$ cat config.mk
export PLATFORM = asap7
export DESIGN_NAME = alu_mc_flat
export DESIGN_NICKNAME = d
export VERILOG_FILES = /design/src/rtl/alu_mc_if.sv /design/src/rtl/alu_mc.sv /design/src/flat_wrapper.sv
export SDC_FILE = /design/constraint.sdc
export NUM_CORES = 1
export LEC_CHECK = 0
export BUFFER_PORTS_ARGS = -buffer_cell BUFx2_ASAP7_75t_R
export CAP_MARGIN = 10
export CORE_MARGIN = 0.5
export CORE_UTILIZATION = 35
export CORNER = BC
export CTS_CLUSTER_SIZE = 40
export DETAILED_ROUTE_END_ITERATION = 6
export GPL_ROUTABILITY_DRIVEN = 0
export RECOVER_POWER = 100
export REMOVE_ABC_BUFFERS = 1
export SLEW_MARGIN = 20
export SYNTH_ARGS = -nofsm -noshare
export SYNTH_HDL_FRONTEND = slang
export SYNTH_SLANG_ARGS = --single-unit
export TNS_END_PERCENT = 100
$ cat constraint.sdc
# times in ps, capacitances in fF
create_clock -name i_clk -period 485 [get_ports i_clk]
set_input_delay 72.75 -clock i_clk [delete_from_list [all_inputs] [get_ports i_clk]]
set_output_delay 72.75 -clock i_clk [all_outputs]
set_load 2 [all_outputs]
$ cat src/rtl/alu_mc_if.sv
// alu_mc_if: request/result handshake bundle for the multi-cycle ALU.
// master = pipeline side (issues requests, consumes results), slave = ALU side.
interface alu_mc_if #(
  parameter int XLEN = 32
);
  logic            i_valid;
  logic            o_ready;
  logic [4:0]      i_alu_op;
  logic [XLEN-1:0] i_operand_a;
  logic [XLEN-1:0] i_operand_b;
  logic            o_valid;
  logic            i_ready;
  logic [XLEN-1:0] o_alu_data;

  modport master (
    output i_valid, i_alu_op, i_operand_a, i_operand_b, i_ready,
    input  o_ready, o_valid, o_alu_data
  );

  modport slave (
    input  i_valid, i_alu_op, i_operand_a, i_operand_b, i_ready,
    output o_ready, o_valid, o_alu_data
  );
endinterface

$ cat src/rtl/alu_mc.sv
// alu_mc: multi-cycle integer ALU with a registered valid/ready result.
// Base ops complete in one cycle; with ALU_MC_MEXT_EN defined, the RV32M-style
// multiply/divide/remainder ops iterate one bit per cycle (latency XLEN+2).
// Without ALU_MC_MEXT_EN the M codes behave as undefined ops (result 0).
module alu_mc #(
  parameter  int XLEN    = 32,
  localparam int SHAMT_W = $clog2(XLEN)
) (
  input  logic    i_clk,
  input  logic    i_reset,
  alu_mc_if.slave bus
);

  localparam logic [4:0] OP_ADD    = 5'd0;
  localparam logic [4:0] OP_SUB    = 5'd1;
  localparam logic [4:0] OP_SLT    = 5'd2;
  localparam logic [4:0] OP_SLTU   = 5'd3;
  localparam logic [4:0] OP_XOR    = 5'd4;
  localparam logic [4:0] OP_OR     = 5'd5;
  localparam logic [4:0] OP_AND    = 5'd6;
  localparam logic [4:0] OP_SLL    = 5'd7;
  localparam logic [4:0] OP_SRL    = 5'd8;
  localparam logic [4:0] OP_SRA    = 5'd9;

`ifdef ALU_MC_MEXT_EN
  localparam logic [4:0] OP_MUL    = 5'd16;
  localparam logic [4:0] OP_MULH   = 5'd17;
  localparam logic [4:0] OP_MULHSU = 5'd18;
  localparam logic [4:0] OP_MULHU  = 5'd19;
  localparam logic [4:0] OP_DIV    = 5'd20;
  localparam logic [4:0] OP_DIVU   = 5'd21;
  localparam logic [4:0] OP_REM    = 5'd22;
  localparam int         CNT_W     = $clog2(XLEN + 1);

  typedef enum logic [2:0] {S_IDLE, S_MUL, S_DIV, S_FIX, S_DONE} state_t;

  // What FIX needs to know about the in-flight M op.
  typedef struct packed {
    logic [4:0] op;
    logic       neg_p;  // product / quotient must be negated
    logic       neg_r;  // remainder must be negated (follows dividend)
  } mreq_t;
`else
  typedef enum logic [2:0] {S_IDLE, S_DONE} state_t;
`endif

  state_t             r_state, w_nstate;
  logic               w_ready, w_valid, w_accept;
  logic [XLEN-1:0]    r_result;
  logic [XLEN-1:0]    w_a, w_b, w_base, w_accept_data;
  logic [SHAMT_W-1:0] w_sh;

  assign w_a      = bus.i_operand_a;
  assign w_b      = bus.i_operand_b;
  assign w_sh     = w_b[SHAMT_W-1:0];
  assign w_accept = bus.i_valid && (r_state == S_IDLE);

  // Single-cycle result for base ops; anything unrecognised yields 0.
  always_comb begin
    w_base = '0;
    case (bus.i_alu_op)
      OP_ADD:  w_base = w_a + w_b;
      OP_SUB:  w_base = w_a - w_b;
      OP_SLT:  w_base = {{(XLEN-1){1'b0}}, $signed(w_a) < $signed(w_b)};
      OP_SLTU: w_base = {{(XLEN-1){1'b0}}, w_a < w_b};
      OP_XOR:  w_base = w_a ^ w_b;
      OP_OR:   w_base = w_a | w_b;
      OP_AND:  w_base = w_a & w_b;
      OP_SLL:  w_base = w_a << w_sh;
      OP_SRL:  w_base = w_a >> w_sh;
      OP_SRA:  w_base = $unsigned($signed(w_a) >>> w_sh);
      default: w_base = '0;
    endcase
  end

`ifdef ALU_MC_MEXT_EN
  mreq_t           r_req;
  logic [CNT_W-1:0] r_cnt;
  logic [XLEN-1:0] r_acc;   // product high half / partial remainder
  logic [XLEN-1:0] r_lo;    // multiplier -> product low half / dividend -> quotient
  logic [XLEN-1:0] r_opd;   // multiplicand / divisor magnitude
  logic            w_is_m, w_is_div, w_sa, w_sb, w_na, w_nb;
  logic            w_divz, w_ovf, w_special, w_iter;
  logic [XLEN-1:0] w_ma, w_mb, w_special_data, w_fix;
  logic [XLEN:0]   w_mul_sum, w_div_sub;
  logic [2*XLEN-1:0] w_prod;

  assign w_is_m   = (bus.i_alu_op[4:3] == 2'b10);
  assign w_is_div = bus.i_alu_op[2];
  assign w_sa     = (bus.i_alu_op == OP_MULH) || (bus.i_alu_op == OP_MULHSU) ||
                    (bus.i_alu_op == OP_DIV)  || (bus.i_alu_op == OP_REM);
  assign w_sb     = (bus.i_alu_op == OP_MULH) || (bus.i_alu_op == OP_DIV) ||
                    (bus.i_alu_op == OP_REM);
  assign w_na     = w_sa && w_a[XLEN-1];
  assign w_nb     = w_sb && w_b[XLEN-1];
  assign w_ma     = w_na ? -w_a : w_a;
  assign w_mb     = w_nb ? -w_b : w_b;

  // Divide corner cases resolve at accept without iterating.
  assign w_divz   = (w_b == '0);
  assign w_ovf    = ((bus.i_alu_op == OP_DIV) || (bus.i_alu_op == OP_REM)) &&
                    (w_a == {1'b1, {(XLEN-1){1'b0}}}) && (&w_b);
  assign w_special = w_is_m && w_is_div && (w_divz || w_ovf);
  // op[1] separates REM/REMU from DIV/DIVU.
  assign w_special_data = w_divz ? (bus.i_alu_op[1] ? w_a : '1)
                                 : (bus.i_alu_op[1] ? '0  : w_a);
  assign w_iter        = w_is_m && !w_special;
  assign w_accept_data = w_special ? w_special_data : w_base;

  assign w_mul_sum = {1'b0, r_acc} + (r_lo[0] ? {1'b0, r_opd} : '0);
  assign w_div_sub = {r_acc, r_lo[XLEN-1]} - {1'b0, r_opd};
  assign w_prod    = r_req.neg_p ? -{r_acc, r_lo} : {r_acc, r_lo};

  // Sign correction and half/quotient/remainder select.
  always_comb begin
    w_fix = '0;
    case (r_req.op)
      OP_MUL:                       w_fix = w_prod[XLEN-1:0];
      OP_MULH, OP_MULHSU, OP_MULHU: w_fix = w_prod[2*XLEN-1:XLEN];
      OP_DIV, OP_DIVU:              w_fix = r_req.neg_p ? -r_lo : r_lo;
      default:                      w_fix = r_req.neg_r ? -r_acc : r_acc;
    endcase
  end

  // Iterative shift-add multiply / restoring divide on operand magnitudes.
  always_ff @(posedge i_clk or posedge i_reset) begin
    if (i_reset) begin
      r_req <= '0;
      r_cnt <= '0;
      r_acc <= '0;
      r_lo  <= '0;
      r_opd <= '0;
    end else begin
      case (r_state)
        S_IDLE: if (w_accept && w_iter) begin
          r_req.op    <= bus.i_alu_op;
          r_req.neg_p <= w_na ^ w_nb;
          r_req.neg_r <= w_na;
          r_cnt       <= CNT_W'(XLEN);
          r_acc       <= '0;
          r_lo        <= w_is_div ? w_ma : w_mb;
          r_opd       <= w_is_div ? w_mb : w_ma;
        end
        S_MUL: begin
          r_acc <= w_mul_sum[XLEN:1];
          r_lo  <= {w_mul_sum[0], r_lo[XLEN-1:1]};
          r_cnt <= r_cnt - 1'b1;
        end
        S_DIV: begin
          r_acc <= w_div_sub[XLEN] ? {r_acc[XLEN-2:0], r_lo[XLEN-1]} : w_div_sub[XLEN-1:0];
          r_lo  <= {r_lo[XLEN-2:0], ~w_div_sub[XLEN]};
          r_cnt <= r_cnt - 1'b1;
        end
        default: ;
      endcase
    end
  end
`else
  assign w_accept_data = w_base;
`endif

  // State register.
  always_ff @(posedge i_clk or posedge i_reset) begin
    if (i_reset) r_state <= S_IDLE;
    else         r_state <= w_nstate;
  end

  // Next state and handshake outputs.
  always_comb begin
    w_nstate = r_state;
    w_ready  = 1'b0;
    w_valid  = 1'b0;
    case (r_state)
      S_IDLE: begin
        w_ready = 1'b1;
        if (bus.i_valid) w_nstate = S_DONE;
`ifdef ALU_MC_MEXT_EN
        if (bus.i_valid && w_iter) w_nstate = w_is_div ? S_DIV : S_MUL;
`endif
      end
`ifdef ALU_MC_MEXT_EN
      S_MUL, S_DIV: if (r_cnt == CNT_W'(1)) w_nstate = S_FIX;
      S_FIX:        w_nstate = S_DONE;
`endif
      S_DONE: begin
        w_valid = 1'b1;
        if (bus.i_ready) w_nstate = S_IDLE;
      end
      default: w_nstate = S_IDLE;
    endcase
  end

  // Result register: written on entry to DONE, held until the next result.
  always_ff @(posedge i_clk or posedge i_reset) begin
    if (i_reset)                            r_result <= '0;
    else if (w_accept && w_nstate == S_DONE) r_result <= w_accept_data;
`ifdef ALU_MC_MEXT_EN
    else if (r_state == S_FIX)              r_result <= w_fix;
`endif
  end

  assign bus.o_ready    = w_ready;
  assign bus.o_valid    = w_valid;
  assign bus.o_alu_data = r_result;

endmodule

$ cat src/flat_wrapper.sv
// flat-port wrapper written by rule: the top's interface ports become plain ports
module alu_mc_flat 
#(
  parameter  int XLEN    = 32,
  localparam int SHAMT_W = $clog2(XLEN)
)
  (i_clk, i_reset, bus_i_valid, bus_i_alu_op, bus_i_operand_a, bus_i_operand_b, bus_i_ready, bus_o_ready, bus_o_valid, bus_o_alu_data);
  alu_mc_if #(.XLEN(XLEN)) bus_i ();
  input  logic i_clk;
  input  logic i_reset;
  input wire logic [$bits(bus_i.i_valid)-1:0] bus_i_valid;
  input wire logic [$bits(bus_i.i_alu_op)-1:0] bus_i_alu_op;
  input wire logic [$bits(bus_i.i_operand_a)-1:0] bus_i_operand_a;
  input wire logic [$bits(bus_i.i_operand_b)-1:0] bus_i_operand_b;
  input wire logic [$bits(bus_i.i_ready)-1:0] bus_i_ready;
  output wire logic [$bits(bus_i.o_ready)-1:0] bus_o_ready;
  output wire logic [$bits(bus_i.o_valid)-1:0] bus_o_valid;
  output wire logic [$bits(bus_i.o_alu_data)-1:0] bus_o_alu_data;
  assign bus_i.i_valid = bus_i_valid;
  assign bus_i.i_alu_op = bus_i_alu_op;
  assign bus_i.i_operand_a = bus_i_operand_a;
  assign bus_i.i_operand_b = bus_i_operand_b;
  assign bus_i.i_ready = bus_i_ready;
  assign bus_o_ready = bus_i.o_ready;
  assign bus_o_valid = bus_i.o_valid;
  assign bus_o_alu_data = bus_i.o_alu_data;
  alu_mc #(.XLEN(XLEN)) u_core (.i_clk(i_clk), .i_reset(i_reset), .bus(bus_i));
endmodule
$ cat asap7_excerpts/config.mk
# Excerpt of asap7/config.mk
# A value set with ?= is a default, which the design's own settings replace.
export DONT_USE_CELLS          = *x1p*_ASAP7* *xp*_ASAP7*
export DONT_USE_CELLS          += SDF* ICG*
export IO_PLACER_H             ?= M4
export IO_PLACER_V             ?= M5
export PLACE_DENSITY ?= 0.60
export MIN_ROUTING_LAYER       ?= M2
export MIN_CLK_ROUTING_LAYER   ?= M4
export MAX_ROUTING_LAYER       ?= M7
$ cat asap7_excerpts/tech.lef
# Excerpt of asap7/lef/asap7_tech_1x_201209.lef
LAYER M2
  TYPE ROUTING ;
  DIRECTION HORIZONTAL ;
  WIDTH 0.018 ;
  PITCH 0.045 0.036 ;
END M2
LAYER M3
  TYPE ROUTING ;
  DIRECTION VERTICAL ;
  PITCH 0.036 ;
  WIDTH 0.018 ;
END M3
LAYER M4
  TYPE ROUTING ;
  DIRECTION HORIZONTAL ;
  PITCH 0.048 ;
  WIDTH 0.024 ;
END M4
LAYER M5
  TYPE ROUTING ;
  DIRECTION VERTICAL ;
  PITCH 0.048 ;
  WIDTH 0.024 ;
END M5
LAYER M6
  TYPE ROUTING ;
  DIRECTION HORIZONTAL ;
  PITCH 0.064 ;
  WIDTH 0.032 ;
END M6
LAYER M7
  TYPE ROUTING ;
  DIRECTION VERTICAL ;
  PITCH 0.064 ;
  WIDTH 0.032 ;
  TYPE ROUTING ;
  DIRECTION VERTICAL ;
END M7
# Excerpt of asap7/lef/asap7sc7p5t_28_R_1x_220121a.lef
SITE asap7sc7p5t
  CLASS CORE ;
  SIZE 0.054 BY 0.270 ;
END asap7sc7p5t
$ cat asap7_excerpts/setRC.tcl
# Excerpt of asap7/setRC.tcl
# kohm/um and fF/um, for estimates until the routed wires are extracted.
set_layer_rc -layer M2 -resistance 4.62311E-02 -capacitance 1.84542E-01
set_layer_rc -layer M3 -resistance 3.63251E-02 -capacitance 1.53955E-01
set_layer_rc -layer M4 -resistance 2.03083E-02 -capacitance 1.89434E-01
set_layer_rc -layer M5 -resistance 1.93005E-02 -capacitance 1.71593E-01
set_layer_rc -layer M6 -resistance 1.18619E-02 -capacitance 1.76146E-01
set_layer_rc -layer M7 -resistance 1.25311E-02 -capacitance 1.47030E-01
set_wire_rc -signal -resistance 3.23151E-02 -capacitance 1.73323E-01
set_wire_rc -clock -resistance 5.13971E-02 -capacitance 1.44549E-01
$ cat asap7_excerpts/cells.lib
/* An excerpt, not the whole library; the values are those that the flow read. It holds, for a
   selection of cell families, the type with the most instances after synthesis (run 1). It also
   covers part of the worst setup path after synthesis (run 1). Delay tables are given for some arcs
   of that path, cut to the rows and columns near its slews and loads. Where several tables fit an
   arc's edges, the slowest sets its delay; tables that set no delay on this path are left out.
   Further tables are examples, with their first few index points only. All files have the units and
   conditions of the first. Everything else is left out. */
/* asap7/lib/NLDM/asap7sc7p5t_AO_RVT_FF_nldm_211120.lib.gz */
library (asap7sc7p5t_AO_RVT_FF_nldm_211120) {
  delay_model : table_lookup;
  capacitive_load_unit (1,ff);
  leakage_power_unit : "1pW";
  time_unit : "1ps";
  voltage_unit : "1V";
  nom_temperature : 0;
  nom_voltage : 0.77;
  operating_conditions (PVT_0P77V_0C) {
    process : 1;
    temperature : 0;
    voltage : 0.77;
  }
  lu_table_template (delay_template_7x7_x1) {
    variable_1 : input_net_transition;
    variable_2 : total_output_net_capacitance;
  }
  power_lut_template (power_template_7x7_x1) {
    variable_1 : input_transition_time;
    variable_2 : total_output_net_capacitance;
  }
  cell (AO21x1_ASAP7_75t_R) {
    area : 0.08748;
    leakage_power () {
      value : 82.0151;
    }
    pin (Y) {
      direction : output;
      function : "(A1 * A2) + (B)";
      internal_power () {
        related_pin : "B";
        when : "(!A1 * !A2)";
        rise_power (power_template_7x7_x1) {
          index_1 ("5, 10");
          index_2 ("0.72, 1.44, 2.88");
          values ( \
            "0.124563, 0.130423, 0.135505", \
            "0.118582, 0.123404, 0.128664" \
          );
        }
      }
    }
    pin (A1) {
      direction : input;
      capacitance : 0.620008;
    }
    pin (A2) {
      direction : input;
      capacitance : 0.634173;
    }
    pin (B) {
      direction : input;
      capacitance : 0.634463;
    }
  }
  cell (AOI21x1_ASAP7_75t_R) {
    area : 0.11664;
    pin (Y) {
      direction : output;
      function : "(!A1 * !B) + (!A2 * !B)";
      timing () {
        related_pin : "A2";
        timing_sense : negative_unate;
        timing_type : combinational;
        cell_rise (delay_template_7x7_x1) {
          index_1 ("5, 10");
          index_2 ("1.44, 2.88");
          values ( \
            "9.43794, 13.1391", \
            "10.6628, 14.3608" \
          );
        }
      }
    }
    pin (A1) {
      direction : input;
      capacitance : 1.23979;
    }
    pin (A2) {
      direction : input;
      capacitance : 1.08977;
    }
    pin (B) {
      direction : input;
      capacitance : 1.24162;
    }
  }
}
/* asap7/lib/NLDM/asap7sc7p5t_INVBUF_RVT_FF_nldm_220122.lib.gz */
library (asap7sc7p5t_INVBUF_RVT_FF_nldm_211120) {
  lu_table_template (delay_template_7x7_x1) {
    variable_1 : input_net_transition;
    variable_2 : total_output_net_capacitance;
  }
  cell (BUFx2_ASAP7_75t_R) {
    area : 0.0729;
    pin (Y) {
      direction : output;
      function : "A";
      timing () {
        related_pin : "A";
        timing_sense : positive_unate;
        timing_type : combinational;
        cell_rise (delay_template_7x7_x1) {
          index_1 ("5, 10");
          index_2 ("5.76, 11.52, 23.04");
          values ( \
            "19.2469, 27.0069, 42.2618", \
            "20.7855, 28.5441, 43.7948" \
          );
        }
      }
    }
    pin (A) {
      direction : input;
      capacitance : 0.577042;
    }
  }
}
/* asap7/lib/NLDM/asap7sc7p5t_OA_RVT_FF_nldm_211120.lib.gz */
library (asap7sc7p5t_OA_RVT_FF_nldm_211120) {
  lu_table_template (delay_template_7x7_x1) {
    variable_1 : input_net_transition;
    variable_2 : total_output_net_capacitance;
  }
  cell (OA21x2_ASAP7_75t_R) {
    area : 0.10206;
    leakage_power () {
      value : 118.393;
    }
    pin (Y) {
      direction : output;
      function : "(A1 * B) + (A2 * B)";
      timing () {
        related_pin : "B";
        timing_sense : positive_unate;
        timing_type : combinational;
        when : "(A1 * A2)";
        cell_fall (delay_template_7x7_x1) {
          index_1 ("5, 10, 20");
          index_2 ("1.44, 2.88");
          values ( \
            "12.4677, 14.5516", \
            "14.1352, 16.1933", \
            "17.1927, 19.2881" \
          );
        }
      }
    }
    pin (A1) {
      direction : input;
      capacitance : 0.618357;
    }
    pin (A2) {
      direction : input;
      capacitance : 0.64849;
    }
    pin (B) {
      direction : input;
      capacitance : 0.636321;
    }
  }
  cell (OAI21x1_ASAP7_75t_R) {
    area : 0.11664;
    pin (Y) {
      direction : output;
      function : "(!A1 * !A2) + (!B)";
      timing () {
        related_pin : "A1";
        timing_sense : negative_unate;
        timing_type : combinational;
        cell_rise (delay_template_7x7_x1) {
          index_1 ("10, 20");
          index_2 ("2.88, 5.76, 11.52");
          values ( \
            "14.7337, 22.0504, 36.7651", \
            "17.9575, 25.3339, 39.8842" \
          );
        }
      }
    }
    pin (A1) {
      direction : input;
      capacitance : 1.23921;
    }
    pin (A2) {
      direction : input;
      capacitance : 1.07892;
    }
    pin (B) {
      direction : input;
      capacitance : 1.37889;
    }
  }
}
/* asap7/lib/NLDM/asap7sc7p5t_SIMPLE_RVT_FF_nldm_211120.lib.gz */
library (asap7sc7p5t_SIMPLE_RVT_FF_nldm_250407) {
  lu_table_template (delay_template_7x7) {
    variable_1 : input_net_transition;
    variable_2 : total_output_net_capacitance;
  }
  cell (AND2x2_ASAP7_75t_R) {
    area : 0.08748;
    cell_leakage_power : 91.3895;
    leakage_power () {
      value : 91.3895;
    }
    pin (Y) {
      direction : output;
      function : "(A * B)";
    }
    pin (A) {
      direction : input;
      capacitance : 0.565527;
    }
    pin (B) {
      direction : input;
      capacitance : 0.577011;
    }
  }
  cell (MAJx2_ASAP7_75t_R) {
    area : 0.13122;
    pin (Y) {
      direction : output;
      function : "(A * B) + (A * C) + (B * C)";
      timing () {
        related_pin : "C";
        timing_sense : positive_unate;
        timing_type : combinational;
        when : "(!A * B)";
        cell_fall (delay_template_7x7) {
          index_1 ("10, 20");
          index_2 ("1.44, 2.88");
          values ( \
            "20.8327, 23.3755", \
            "23.2751, 25.8125" \
          );
        }
      }
    }
    pin (A) {
      direction : input;
      capacitance : 0.660089;
    }
    pin (B) {
      direction : input;
      capacitance : 1.2507;
    }
    pin (C) {
      direction : input;
      capacitance : 1.07706;
    }
  }
  cell (OR3x1_ASAP7_75t_R) {
    area : 0.08748;
    pin (Y) {
      direction : output;
      function : "(A) + (B) + (C)";
      timing () {
        related_pin : "C";
        timing_sense : positive_unate;
        timing_type : combinational;
        cell_fall (delay_template_7x7) {
          index_1 ("5, 10, 20");
          index_2 ("0.72, 1.44");
          values ( \
            "19.7481, 22.3152", \
            "20.6325, 23.1986", \
            "22.3352, 24.8895" \
          );
        }
      }
    }
    pin (A) {
      direction : input;
      capacitance : 0.653695;
    }
    pin (B) {
      direction : input;
      capacitance : 0.613187;
    }
    pin (C) {
      direction : input;
      capacitance : 0.646268;
    }
  }
  cell (XOR2x2_ASAP7_75t_R) {
    area : 0.16038;
    pin (Y) {
      direction : output;
      function : "(A * !B) + (!A * B)";
      timing () {
        related_pin : "A";
        timing_sense : non_unate;
        timing_type : combinational;
        cell_rise (delay_template_7x7) {
          index_1 ("20, 40");
          index_2 ("2.88, 5.76");
          values ( \
            "30.1879, 34.6614", \
            "34.001, 38.463" \
          );
        }
      }
    }
    pin (A) {
      direction : input;
      capacitance : 0.995826;
    }
    pin (B) {
      direction : input;
      capacitance : 1.08174;
    }
  }
}
# Yosys cells after proc, flatten, opt, wreduce, memory -nomap -nowiden
# Index checks and enable logic that the tools add are counted.
[word_totals] output_inout_bits=34 regBits=35 memories=0 ramBits=0 rom_bits=0 elab_cells=33 latchBits=0
[classes] eq_ne=11 shifts=3 mul=0 bitwise=3 div=0 muxes=6 n_lt_le_gt_ge=2 n_addsub=2 n_reduce_logical=4
[op_table] op="32-bit one-hot mux with 10 select lines" n=1
[op_table] op="32-bit less-than comparator" n=2
[op_table] op="32-bit adder" n=1
[op_table] op="32-bit bitwise AND" n=1
[op_table] op="32-bit bitwise OR" n=1
[op_table] op="32-bit by 5-bit << shifter with 32-bit output" n=1
[op_table] op="32-bit by 5-bit >> shifter with 32-bit output" n=1
[op_table] op="32-bit by 5-bit >>> shifter with 32-bit output" n=1
[op_table] op="32-bit subtractor" n=1
[op_table] op="32-bit bitwise XOR" n=1
[op_table] op="5-bit by 3-bit == test with 1-bit output (second input constant)" n=4
[op_table] op="5-bit by 2-bit == test with 1-bit output (second input constant)" n=2
[op_table] op="5-bit by 4-bit == test with 1-bit output (second input constant)" n=2
[op_table] op="3-bit by 1-bit == test with 1-bit output (second input constant)" n=2
[op_table] op="3-bit 2-to-1 mux" n=2
[op_table] op="3-bit one-hot mux with 2 select lines" n=1
[op_table] op="5-bit by 1-bit == test with 1-bit output (second input constant)" n=1
[op_table] op="5-bit zero test" n=1
[op_table] op="3-bit zero test" n=1
[op_table] op="1-bit logical AND" n=2
[op_table] op="1-bit 2-to-1 mux" n=2

# Depth between registers and ports, before layout
# Gate-level depths: netlist (run 1).
[depth] word_depth=4 ltp_mapped=17 depth_no_buf=16

# Worst setup path before layout (run 1)
# No wires, ideal clock.
[synth_timing] path_type="input to register" from="input bus_i_operand_a[3]" to="register u_core.r_result[31] (netlist: u_core.bus.o_alu_data[31])" slack_ps=100.2 setup_ps=5.2 cell_stages=16 arrival_ps=379.6 t_required_ps=479.8 cell_sequence="BUFx2 -> XOR2x2 -> AOI211x1 -> OA31x2 -> OAI21x1 -> AO31x2 -> OAI21x1 -> AO221x1 -> MAJx2 -> AOI21x1 -> FAx1 -> AO221x1 -> OR3x1 -> AO221x1 -> AO21x1 -> OA21x2"
[synth_via] elab_chain_len=2
[synth_rtl] element="start, declared" line="flat_wrapper.sv:13" rtl="input wire logic [$bits(bus_i.i_operand_a)-1:0] bus_i_operand_a;"
[synth_rtl] element="32-bit subtractor, or another cell as far along" line="alu_mc.sv:63" rtl="OP_SUB: w_base = w_a - w_b;"
[synth_rtl] element="32-bit one-hot mux with 10 select lines (*)" line="alu_mc.sv:61" rtl="case (bus.i_alu_op)"
[synth_rtl] element="end signal, assigned" line="alu_mc.sv:196" rtl="else if (w_accept && w_nstate == S_DONE) r_result <= w_accept_data;"
[synth_rtl] element="end, declared" line="alu_mc.sv:49" rtl="logic [XLEN-1:0] r_result;"
# Mark *: on every way between the ends. The rest lies on a longest branch, timed or not.
# A chain may end at the register's enable or synchronous reset.

# Worst setup path in the final report (run 1)
[layout_timing] from="input bus_i_operand_b[0]" to="register u_core.r_result[11] (netlist: u_core.bus.o_alu_data[11])"
[layout_via] elab_chain_len=2
[layout_rtl] element="start, declared" line="flat_wrapper.sv:14" rtl="input wire logic [$bits(bus_i.i_operand_b)-1:0] bus_i_operand_b;"
[layout_rtl] element="32-bit subtractor, or another cell as far along" line="alu_mc.sv:63"
[layout_rtl] element="32-bit one-hot mux with 10 select lines (*)" line="alu_mc.sv:61"
# Marked as above.

# Cells and area after synthesis (run 1), for the excerpt's cell types
[synth_cells_by_type] lib_cell="AO21x1" n=193 total_area_um2=16.884
[synth_cells_by_type] lib_cell="OA21x2" n=126 total_area_um2=12.860
[synth_cells_by_type] lib_cell="AND2x2" n=126 total_area_um2=11.022
[synth_cells_by_type] lib_cell="BUFx2" n=112 total_area_um2=8.165
[synth_cells_by_type] lib_cell="OR3x1" n=65 total_area_um2=5.686
[synth_cells_by_type] lib_cell="MAJx2" n=63 total_area_um2=8.267
[synth_cells_by_type] lib_cell="AOI21x1" n=37 total_area_um2=4.316
[synth_cells_by_type] lib_cell="OAI21x1" n=34 total_area_um2=3.966
[synth_cells_by_type] lib_cell="XOR2x2" n=31 total_area_um2=4.972
[synth_cells_by_type] lib_cell="types not in the excerpt (40)" n=762 total_area_um2=87.480
[synth_cells_by_type] lib_cell="total" n=1549 total_area_um2=163.617

# Worst setup path after synthesis (run 1), arc by arc
# No wires, ideal clock.
[synth_path_start] path_type="input to register" input_arrival_ps=72.8
[synth_path_arcs] lib_cell="BUFx2" arc="A->Y" edges="rise->rise" input_slew_ps=0.0 fanout=8 load_fF=6.08 arc_delay_ps=18.1 out_arrival_ps=90.9
[synth_path_arcs] lib_cell="XOR2x2" arc="A->Y" edges="rise->rise" input_slew_ps=20.9 fanout=4 load_fF=3.70 arc_delay_ps=31.6 out_arrival_ps=122.5
[synth_path_arcs] lib_cell="AOI211x1" arc="C->Y" edges="rise->fall" input_slew_ps=15.6 fanout=1 load_fF=0.55 arc_delay_ps=7.9 out_arrival_ps=130.4
[synth_path_arcs] lib_cell="OA31x2" arc="B1->Y" edges="fall->fall" input_slew_ps=18.2 fanout=2 load_fF=2.31 arc_delay_ps=25.2 out_arrival_ps=155.6
[synth_path_arcs] lib_cell="OAI21x1" arc="A1->Y" edges="fall->rise" input_slew_ps=12.0 fanout=3 load_fF=3.52 arc_delay_ps=17.0 out_arrival_ps=172.6
[synth_path_arcs] lib_cell="AO31x2" arc="A1->Y" edges="rise->rise" input_slew_ps=26.5 fanout=2 load_fF=1.89 arc_delay_ps=21.2 out_arrival_ps=193.8
[synth_path_arcs] lib_cell="OAI21x1" arc="A1->Y" edges="rise->fall" input_slew_ps=11.2 fanout=3 load_fF=2.08 arc_delay_ps=9.7 out_arrival_ps=203.5
[synth_path_arcs] lib_cell="AO221x1" arc="B2->Y" edges="fall->fall" input_slew_ps=14.1 fanout=2 load_fF=2.00 arc_delay_ps=26.2 out_arrival_ps=229.7
[synth_path_arcs] lib_cell="MAJx2" arc="C->Y" edges="fall->fall" input_slew_ps=15.0 fanout=1 load_fF=1.09 arc_delay_ps=21.4 out_arrival_ps=251.1
[synth_path_arcs] lib_cell="AOI21x1" arc="A2->Y" edges="fall->rise" input_slew_ps=7.9 fanout=1 load_fF=1.65 arc_delay_ps=10.7 out_arrival_ps=261.8
[synth_path_arcs] lib_cell="FAx1" arc="CI->SN" edges="rise->fall" input_slew_ps=15.4 fanout=1 load_fF=0.52 arc_delay_ps=26.7 out_arrival_ps=288.5
[synth_path_arcs] lib_cell="AO221x1" arc="A1->Y" edges="fall->fall" input_slew_ps=18.7 fanout=1 load_fF=0.65 arc_delay_ps=22.6 out_arrival_ps=311.1
[synth_path_arcs] lib_cell="OR3x1" arc="C->Y" edges="fall->fall" input_slew_ps=8.5 fanout=1 load_fF=0.53 arc_delay_ps=19.7 out_arrival_ps=330.9
[synth_path_arcs] lib_cell="AO221x1" arc="C->Y" edges="fall->fall" input_slew_ps=7.6 fanout=1 load_fF=0.63 arc_delay_ps=21.3 out_arrival_ps=352.1
[synth_path_arcs] lib_cell="AO21x1" arc="B->Y" edges="fall->fall" input_slew_ps=8.4 fanout=1 load_fF=0.63 arc_delay_ps=15.5 out_arrival_ps=367.6
[synth_path_arcs] lib_cell="OA21x2" arc="B->Y" edges="fall->fall" input_slew_ps=7.1 fanout=1 load_fF=0.62 arc_delay_ps=12.0 out_arrival_ps=379.6
[synth_capture] arrival_ps=379.6 t_required_ps=479.8 slack_ps=100.2

==> results.toml, run 1 <==
[worst_setup_path]
critPathKind = "input pin to flop"
reg2reg_depth = 6
critPathCapture = "u_core.bus.o_alu_data[11]$_DFFE_PP0P_"
worstPathArrival_ps = 433
path_cells = "BUFx2, BUFx2, NOR2x1, AOI21x1, NOR2x1, AO21x1, AO21x1, AND2x2, OR3x1, OA211x2, OA211x2, AOI21x1"
worst_path_max_delay_cell = "BUFx2"
crit_fanout = 71
r2r_setup_slack_ps = 227
reg2reg_to = "u_core.bus.o_alu_data[7]$_DFFE_PP0P_"
startpoint_type = "input pin"
cp-startpoint = "bus_i_operand_b[0]"
required_ps = 510
endpoint_kind = "flop"
max_stage_delay_ps = 67
timing.rr.start = "u_core.r_state[0]$_DFF_PP0_"

[cts]
clk_latency_ps = 40
ctsHtreeMaxLevel = 2
cts_hold_buf = 0
cts_tree = "built"
numCtsBuffers = 5
clk_path_buf_depth = 2
cts_resized = 0
cts_sinks = 33
cts_setup_buffers = 0
clk_pin_slew_ps = 15
cts_root_buf = "BUFx8"

[floorplanning]
io_pins = 107
fp.dieH_um = 22.6
die_x_um = 22.6
std_cell_rows = 79
start_util_pct = 35.6
die-area_um2 = 512
core_area_um2 = 460

[routing]
via_per_inst = 8.89
drc = 0
drtIter0Drc = 554
wl_m2_um = 2010
wl_per_cell_um = 3.11
dr_wl_m3_um = 2550
dr_total_vias = 15472
route.m4.wl_um = 687
wirelength_um = 5420
first_pass_iters = 4
ant_nets = 0

[timing]
slew_headroom_pct = 10.8
holdWs_ps = 37.6
worst_pin_slew_ps = 285
rsz0062_at_grt = "false"
finalSetupTns_ps = 0
max_freq_mhz = 2450
skew_ps = 2.28
post-route-period-util_pct = 84.0
setup_viol = 0
hold_viol = 0
min_period_ps = 407
drv_slew = 0

[layout]
design_area_um2 = 170
instances_no_fill = 1740
drive_above_1_share_pct = 43.9
fillers = 2419
syn_to_final_growth_pct = 4.06
layout.nets = 1657
final_cell_mix = "AO21x1, INVx1, OA21x2, AND2x2, NAND2x1"
register_area_um2 = 12.5
antennaDiodeCount = 0
final_common_cell = "AO21x1"
multiInputGateArea_um2 = 135

[global_route]
grt_pass1_wl_um = 7730
grt_max_degree = 83
m4_usage_pct = 3.40
grt_pass1_vias = 12906
use_m3_pct = 24.3
overflow = 0
top_usage_layer = "M2"
grt.total_usage_pct = 12.3
grtUsagem2_pct = 29.8

[placed_design]
portBuffers = 106
post_dp_cell_area_um2 = 169
hpwlAfterDp_um = 4230
dp.cells = 1730

[flow_run]
max-cap-violations = 0

[yosys]
ys.flop_type = "DFFASRHQNx1"
synth_cells = 1549
syn_area_per_cell_um2 = 0.106
netlist_area_um2 = 164
ys_types = 49
ys_ff_latch = 33
async_flop_share_pct = 100
synth-seq-area-share_pct = 7.65
ys_warn_count = 1

[power]
p_total_uw = 907
p_per_area_nw_per_um2 = 5330
p_leak_uw = 0.110
irDropWorstVdd_uv = 2310

[worst_hold_path]
hold_path.class = "input pin to asynchronous set/reset pin"

[outcome]
status = "complete, no violations"
## state kept, by name, summed over array words and instances (netlist names)
| signal | count |
|---|---|
| u_core.r_state | 1 |
| u_core.bus.o_alu_data | 32 |
## synthesized netlist by cell type (48+ instances only)
cell type	n	area share [%]
OA21x2	126	7.9
OR3x1	65	3.5
OR2x2	48	2.6
OA211x2	83	5.9
AO21x1	193	10
MAJx2	63	5.1
INVx1	126	3.4
XNOR2x2	52	5.1
NAND2x1	111	5.9
NOR2x1	71	3.8
AND2x2	126	6.7
BUFx2	112	5.0
## worst max-delay path, delay by kind of cell
family | cells | cell delay (ps)
AO/OA/AOI/OAI | 6 | 131
AND/OR/NAND/NOR | 4 | 84
buffers and inverters | 2 | 81
## cells by family after synthesis
family,share of synthesized area (%)
adders and majority gates,5.43
xor gates and xnor gates,8.56
AOI/OAI and AO/OA,40.7
other,0.0267
DFF,7.65
and+or+nand+nor,27.9
buffers and inverters,9.69
## final cells by class
class	count	share of cell area [%]
tie cells	33	0.848
clock inverters	1	0.0514
repair buffers	125	5.62
inverters	126	3.24
well taps	158	2.71
multi-input cells	1257	79.4
clock buffers	7	0.788
flip-flops and latches	33	7.35
## worst min-delay path by stage
stage	from	depth (start not counted)	to
2_1_floorplan	u_core.bus.o_alu_data[0]$_DFFE_PP0P_	1	u_core.bus.o_alu_data[0]$_DFFE_PP0P_
3_3_place_gp	u_core.bus.o_alu_data[23]$_DFFE_PP0P_	1	u_core.bus.o_alu_data[23]$_DFFE_PP0P_
3_5_place_dp	u_core.bus.o_alu_data[23]$_DFFE_PP0P_	1	u_core.bus.o_alu_data[23]$_DFFE_PP0P_
4_1_cts	bus_i_ready	2	u_core.r_state[0]$_DFF_PP0_
5_1_grt	bus_i_ready	2	u_core.r_state[0]$_DFF_PP0_
6_report	i_reset	2	u_core.r_state[0]$_DFF_PP0_
## power breakdown
group          internal, uW  switching [uW]  leakage [uW]
clock network          75.6            51.6       0.00128
logic                   309             330         0.105
registers               127            12.6       0.00395
## per-stage QoR
| step | util, % | setup WS [ps] |
|---|---|---|
| floorplan | - | 34.9 |
| global route | 37.0 | 78.3 |
| detailed placement | 36.7 | 49.6 |
| CTS | 37.0 | 91.2 |
| global placement | 36.7 | 53.3 |
| finish | 37.0 | 77.5 |
## metal layers
metal	vias to the layer above	part of all wire [%]
M4	141	13
M6	0	0.037
M5	10	3.2
M1	5537	-
M2	8492	37
M7	-	0
M3	1292	47
No activity file was read; power rests on OpenSTA's default activity.
==> run 2: changes to the inputs <==
ABC_AREA = 1   (was default)
clock period = 390 ps   (was 485 ps; I/O delays follow)
==> run 2 against run 1 <==
Against the previous run:
- clock skew grew 0.59 ps
- combinational power grew 41%
- register-to-register slack lost 110 ps
- global-route usage grew 0.30 points
- worst hold slack lost 14 ps
- synthesized cell count grew 25%
- sequential power grew 17%
- worst setup slack lost 25 ps
- highest routed layer is now M5
==> results.toml, run 2 <==
[yosys]
syn_area_per_cell_um2 = 0.103
ys.flop_type = "DFFASRHQNx1"
synth_top_area_share_pct = 17.5
synth-simple-area-share_pct = 35.9
synth_cells = 1939
ys_ff_latch = 33
synth_top_area_cell = "AOI21x1"
netlist_area_um2 = 200
async_flop_share_pct = 100
synth-seq-area-share_pct = 6.26
synth_comb_area_leader = "compound AO/OA/AOI/OAI gates"
synthXorXnorAreaFrac_pct = 4.99
yosysMostFrequentCell = "NAND2x1"
ys_types = 44
synth_fa_ha_area_share_pct = 0.701
synth_commonest_cells = "NAND2x1, AOI21x1, OAI21x1"
synth_compound_area_share_pct = 41.8
synth_area_leaders = "AOI21x1, NAND2x1, OAI21x1, NOR2x1, DFFASRHQNx1"
ys_warn_count = 1

[floorplanning]
io_pins = 107
start_util_pct = 35.3
die-area_um2 = 619
die_x_um = 24.9
fp.dieH_um = 24.9
std_cell_rows = 88
core_area_um2 = 566

[cts]
cts_tree = "built"
clk_latency_ps = 39
numCtsBuffers = 5
cts_sinks = 33
clk_path_buf_depth = 2
cts_hold_buf = 0
cts_setup_buffers = 0
cts_root_buf = "BUFx8"
clk_pin_slew_ps = 13
cts_resized = 0
ctsHtreeMaxLevel = 2

[timing]
post-route-period-util_pct = 86.4
setup_viol = 0
skew_ps = 2.87
min_period_ps = 337
max_freq_mhz = 2970
hold_viol = 0
worst_pin_slew_ps = 254
rsz0062_at_grt = "false"
finalSetupTns_ps = 0
drv_slew = 0
holdWs_ps = 23.8
slew_headroom_pct = 20.8

[routing]
dr_total_vias = 17544
ant_nets = 0
via_per_inst = 8.04
drc = 0
first_pass_iters = 4
wirelength_um = 6470
wl_per_cell_um = 2.97
drtIter0Drc = 410

[worst_setup_path]
required_ps = 425
critPathKind = "input pin to flop"
startpoint_type = "input pin"
endpoint_kind = "flop"
crit_fanout = 56
worstPathArrival_ps = 372

[outcome]
status = "complete, no violations"

[power]
comb_power_share_pct = 74.1
p_int_uw = 562
seqPwrFrac_pct = 13.5
irDropWorstVdd_uv = 1770
p_per_area_nw_per_um2 = 5850
p_leak_uw = 0.123
swShare_pct = 53.9
clockPowerShare_pct = 12.5
switching_power_uw = 658

[layout]
antennaDiodeCount = 0
drive_above_1_share_pct = 21.2
final_util_pct = 36.9
final_cell_mix = "NAND2x1, AOI21x1, OAI21x1, INVx1, NOR2x1"
final_common_cell = "NAND2x1"
layout.nets = 2081
largest_reg_flops = 32
syn_to_final_growth_pct = 4.52

[global_route]
grt_pass1_vias = 15564
grt.total_usage_pct = 12.6
grt_max_degree = 72
grt_pass1_wl_um = 9400
overflow = 0

[worst_hold_path]
hold_path.class = "input pin to flop"

[flow_run]
max-cap-violations = 0

[placed_design]
hpwlAfterDp_um = 5590
portBuffers = 106
-- run 2: cell types whose count changed after synthesis, sizes merged, moves of 65 or more --
cell   before  now
NAND2     111  337
AO21      194   97
NOR2       71  228
OAI21      34  225
OA211      83    5
AOI21      37  299
OA21      126   61
INV       126  234
-- run 2: power groups by stage --
stage	Sequential (uW)	Clock, uW	Combinational (uW)
2_1_floorplan	166	0	694
3_3_place_gp	167	0	890
6_report	164	152	904
5_1_grt	166	159	940
3_5_place_dp	167	0	894
4_1_cts	164	154	896
-- run 2: worst paths after layout --
kind / depth (start not counted) / from / end / slack (ps)
min in group asynchronous: 2 / i_reset / u_core.r_state[0]$_DFF_PP0_ / 49
worst min-delay path: 2 / bus_i_ready / u_core.r_state[0]$_DFF_PP0_ / 24
worst max-delay path: 10 / bus_i_operand_b[2] / u_core.bus.o_alu_data[22]$_DFFE_PP0P_ / 53
worst max register to register: 9 / u_core.r_state[0]$_DFF_PP0_ / u_core.bus.o_alu_data[30]$_DFFE_PP0P_ / 115
max in group asynchronous: 3 / i_reset / u_core.bus.o_alu_data[24]$_DFFE_PP0P_ / 262
worst min register to register: 1 / u_core.bus.o_alu_data[1]$_DFFE_PP0P_ / u_core.bus.o_alu_data[1]$_DFFE_PP0P_ / 41
-- run 2: worst max-delay path: stages --
cell and delay (ps):
BUFx2 21, BUFx2 81, NAND2x1 58, NOR2x1 23
AOI21x1 18, OAI21x1 18, OAI21x1 20, NAND2x1 14
AOI21x1 13, AOI21x1 8
-- run 2: cell type report --
class                      count  area, um2
clock buffer                   7       1.34
clock inverter                 1     0.0875
fill                        2923        357
inverter                     234       10.7
multi-input combinational   1556        166
sequential                    33       12.5
tap                          176       5.13
tie                           33       1.44
timing repair buffer         142       11.1
-- run 2: per-layer routing --
metal	routed length (um)	global-route usage [%]	up-vias
M7	0	0	-
M6	0	0	0
M5	232	3.05	0
M4	699	2.47	148
M3	3340	27.3	1115
M2	2200	28.1	9817
M1	-	-	6464
-- run 2: through the flow --
| stage | cells | power [uW] | instance area (um2) | worst slack, ps |
|---|---|---|---|---|
| floorplan | 1856 | 861 | 191 | 7.73 |
| global placement | 2174 | 1060 | 207 | 36.6 |
| detailed placement | 2174 | 1060 | 207 | 38.4 |
| CTS | 2182 | 1210 | 209 | 80.0 |
| global route | 2182 | 1260 | 209 | 39.9 |
| finish | 2182 | 1220 | 209 | 53.0 |
-- run 2: kinds of logic (layout without fill, tap and decap cells) --
| logic type | after synthesis | in the layout |
|---|---|---|
| xor gates and xnor gates | 62 | 62 |
| other | 1 | 33 |
| DFF | 33 | 33 |
| adders and majority gates | 9 | 9 |
| buffers and inverters | 349 | 384 |
| AOI/OAI and AO/OA | 731 | 731 |
| and+or+nand+nor | 754 | 754 |
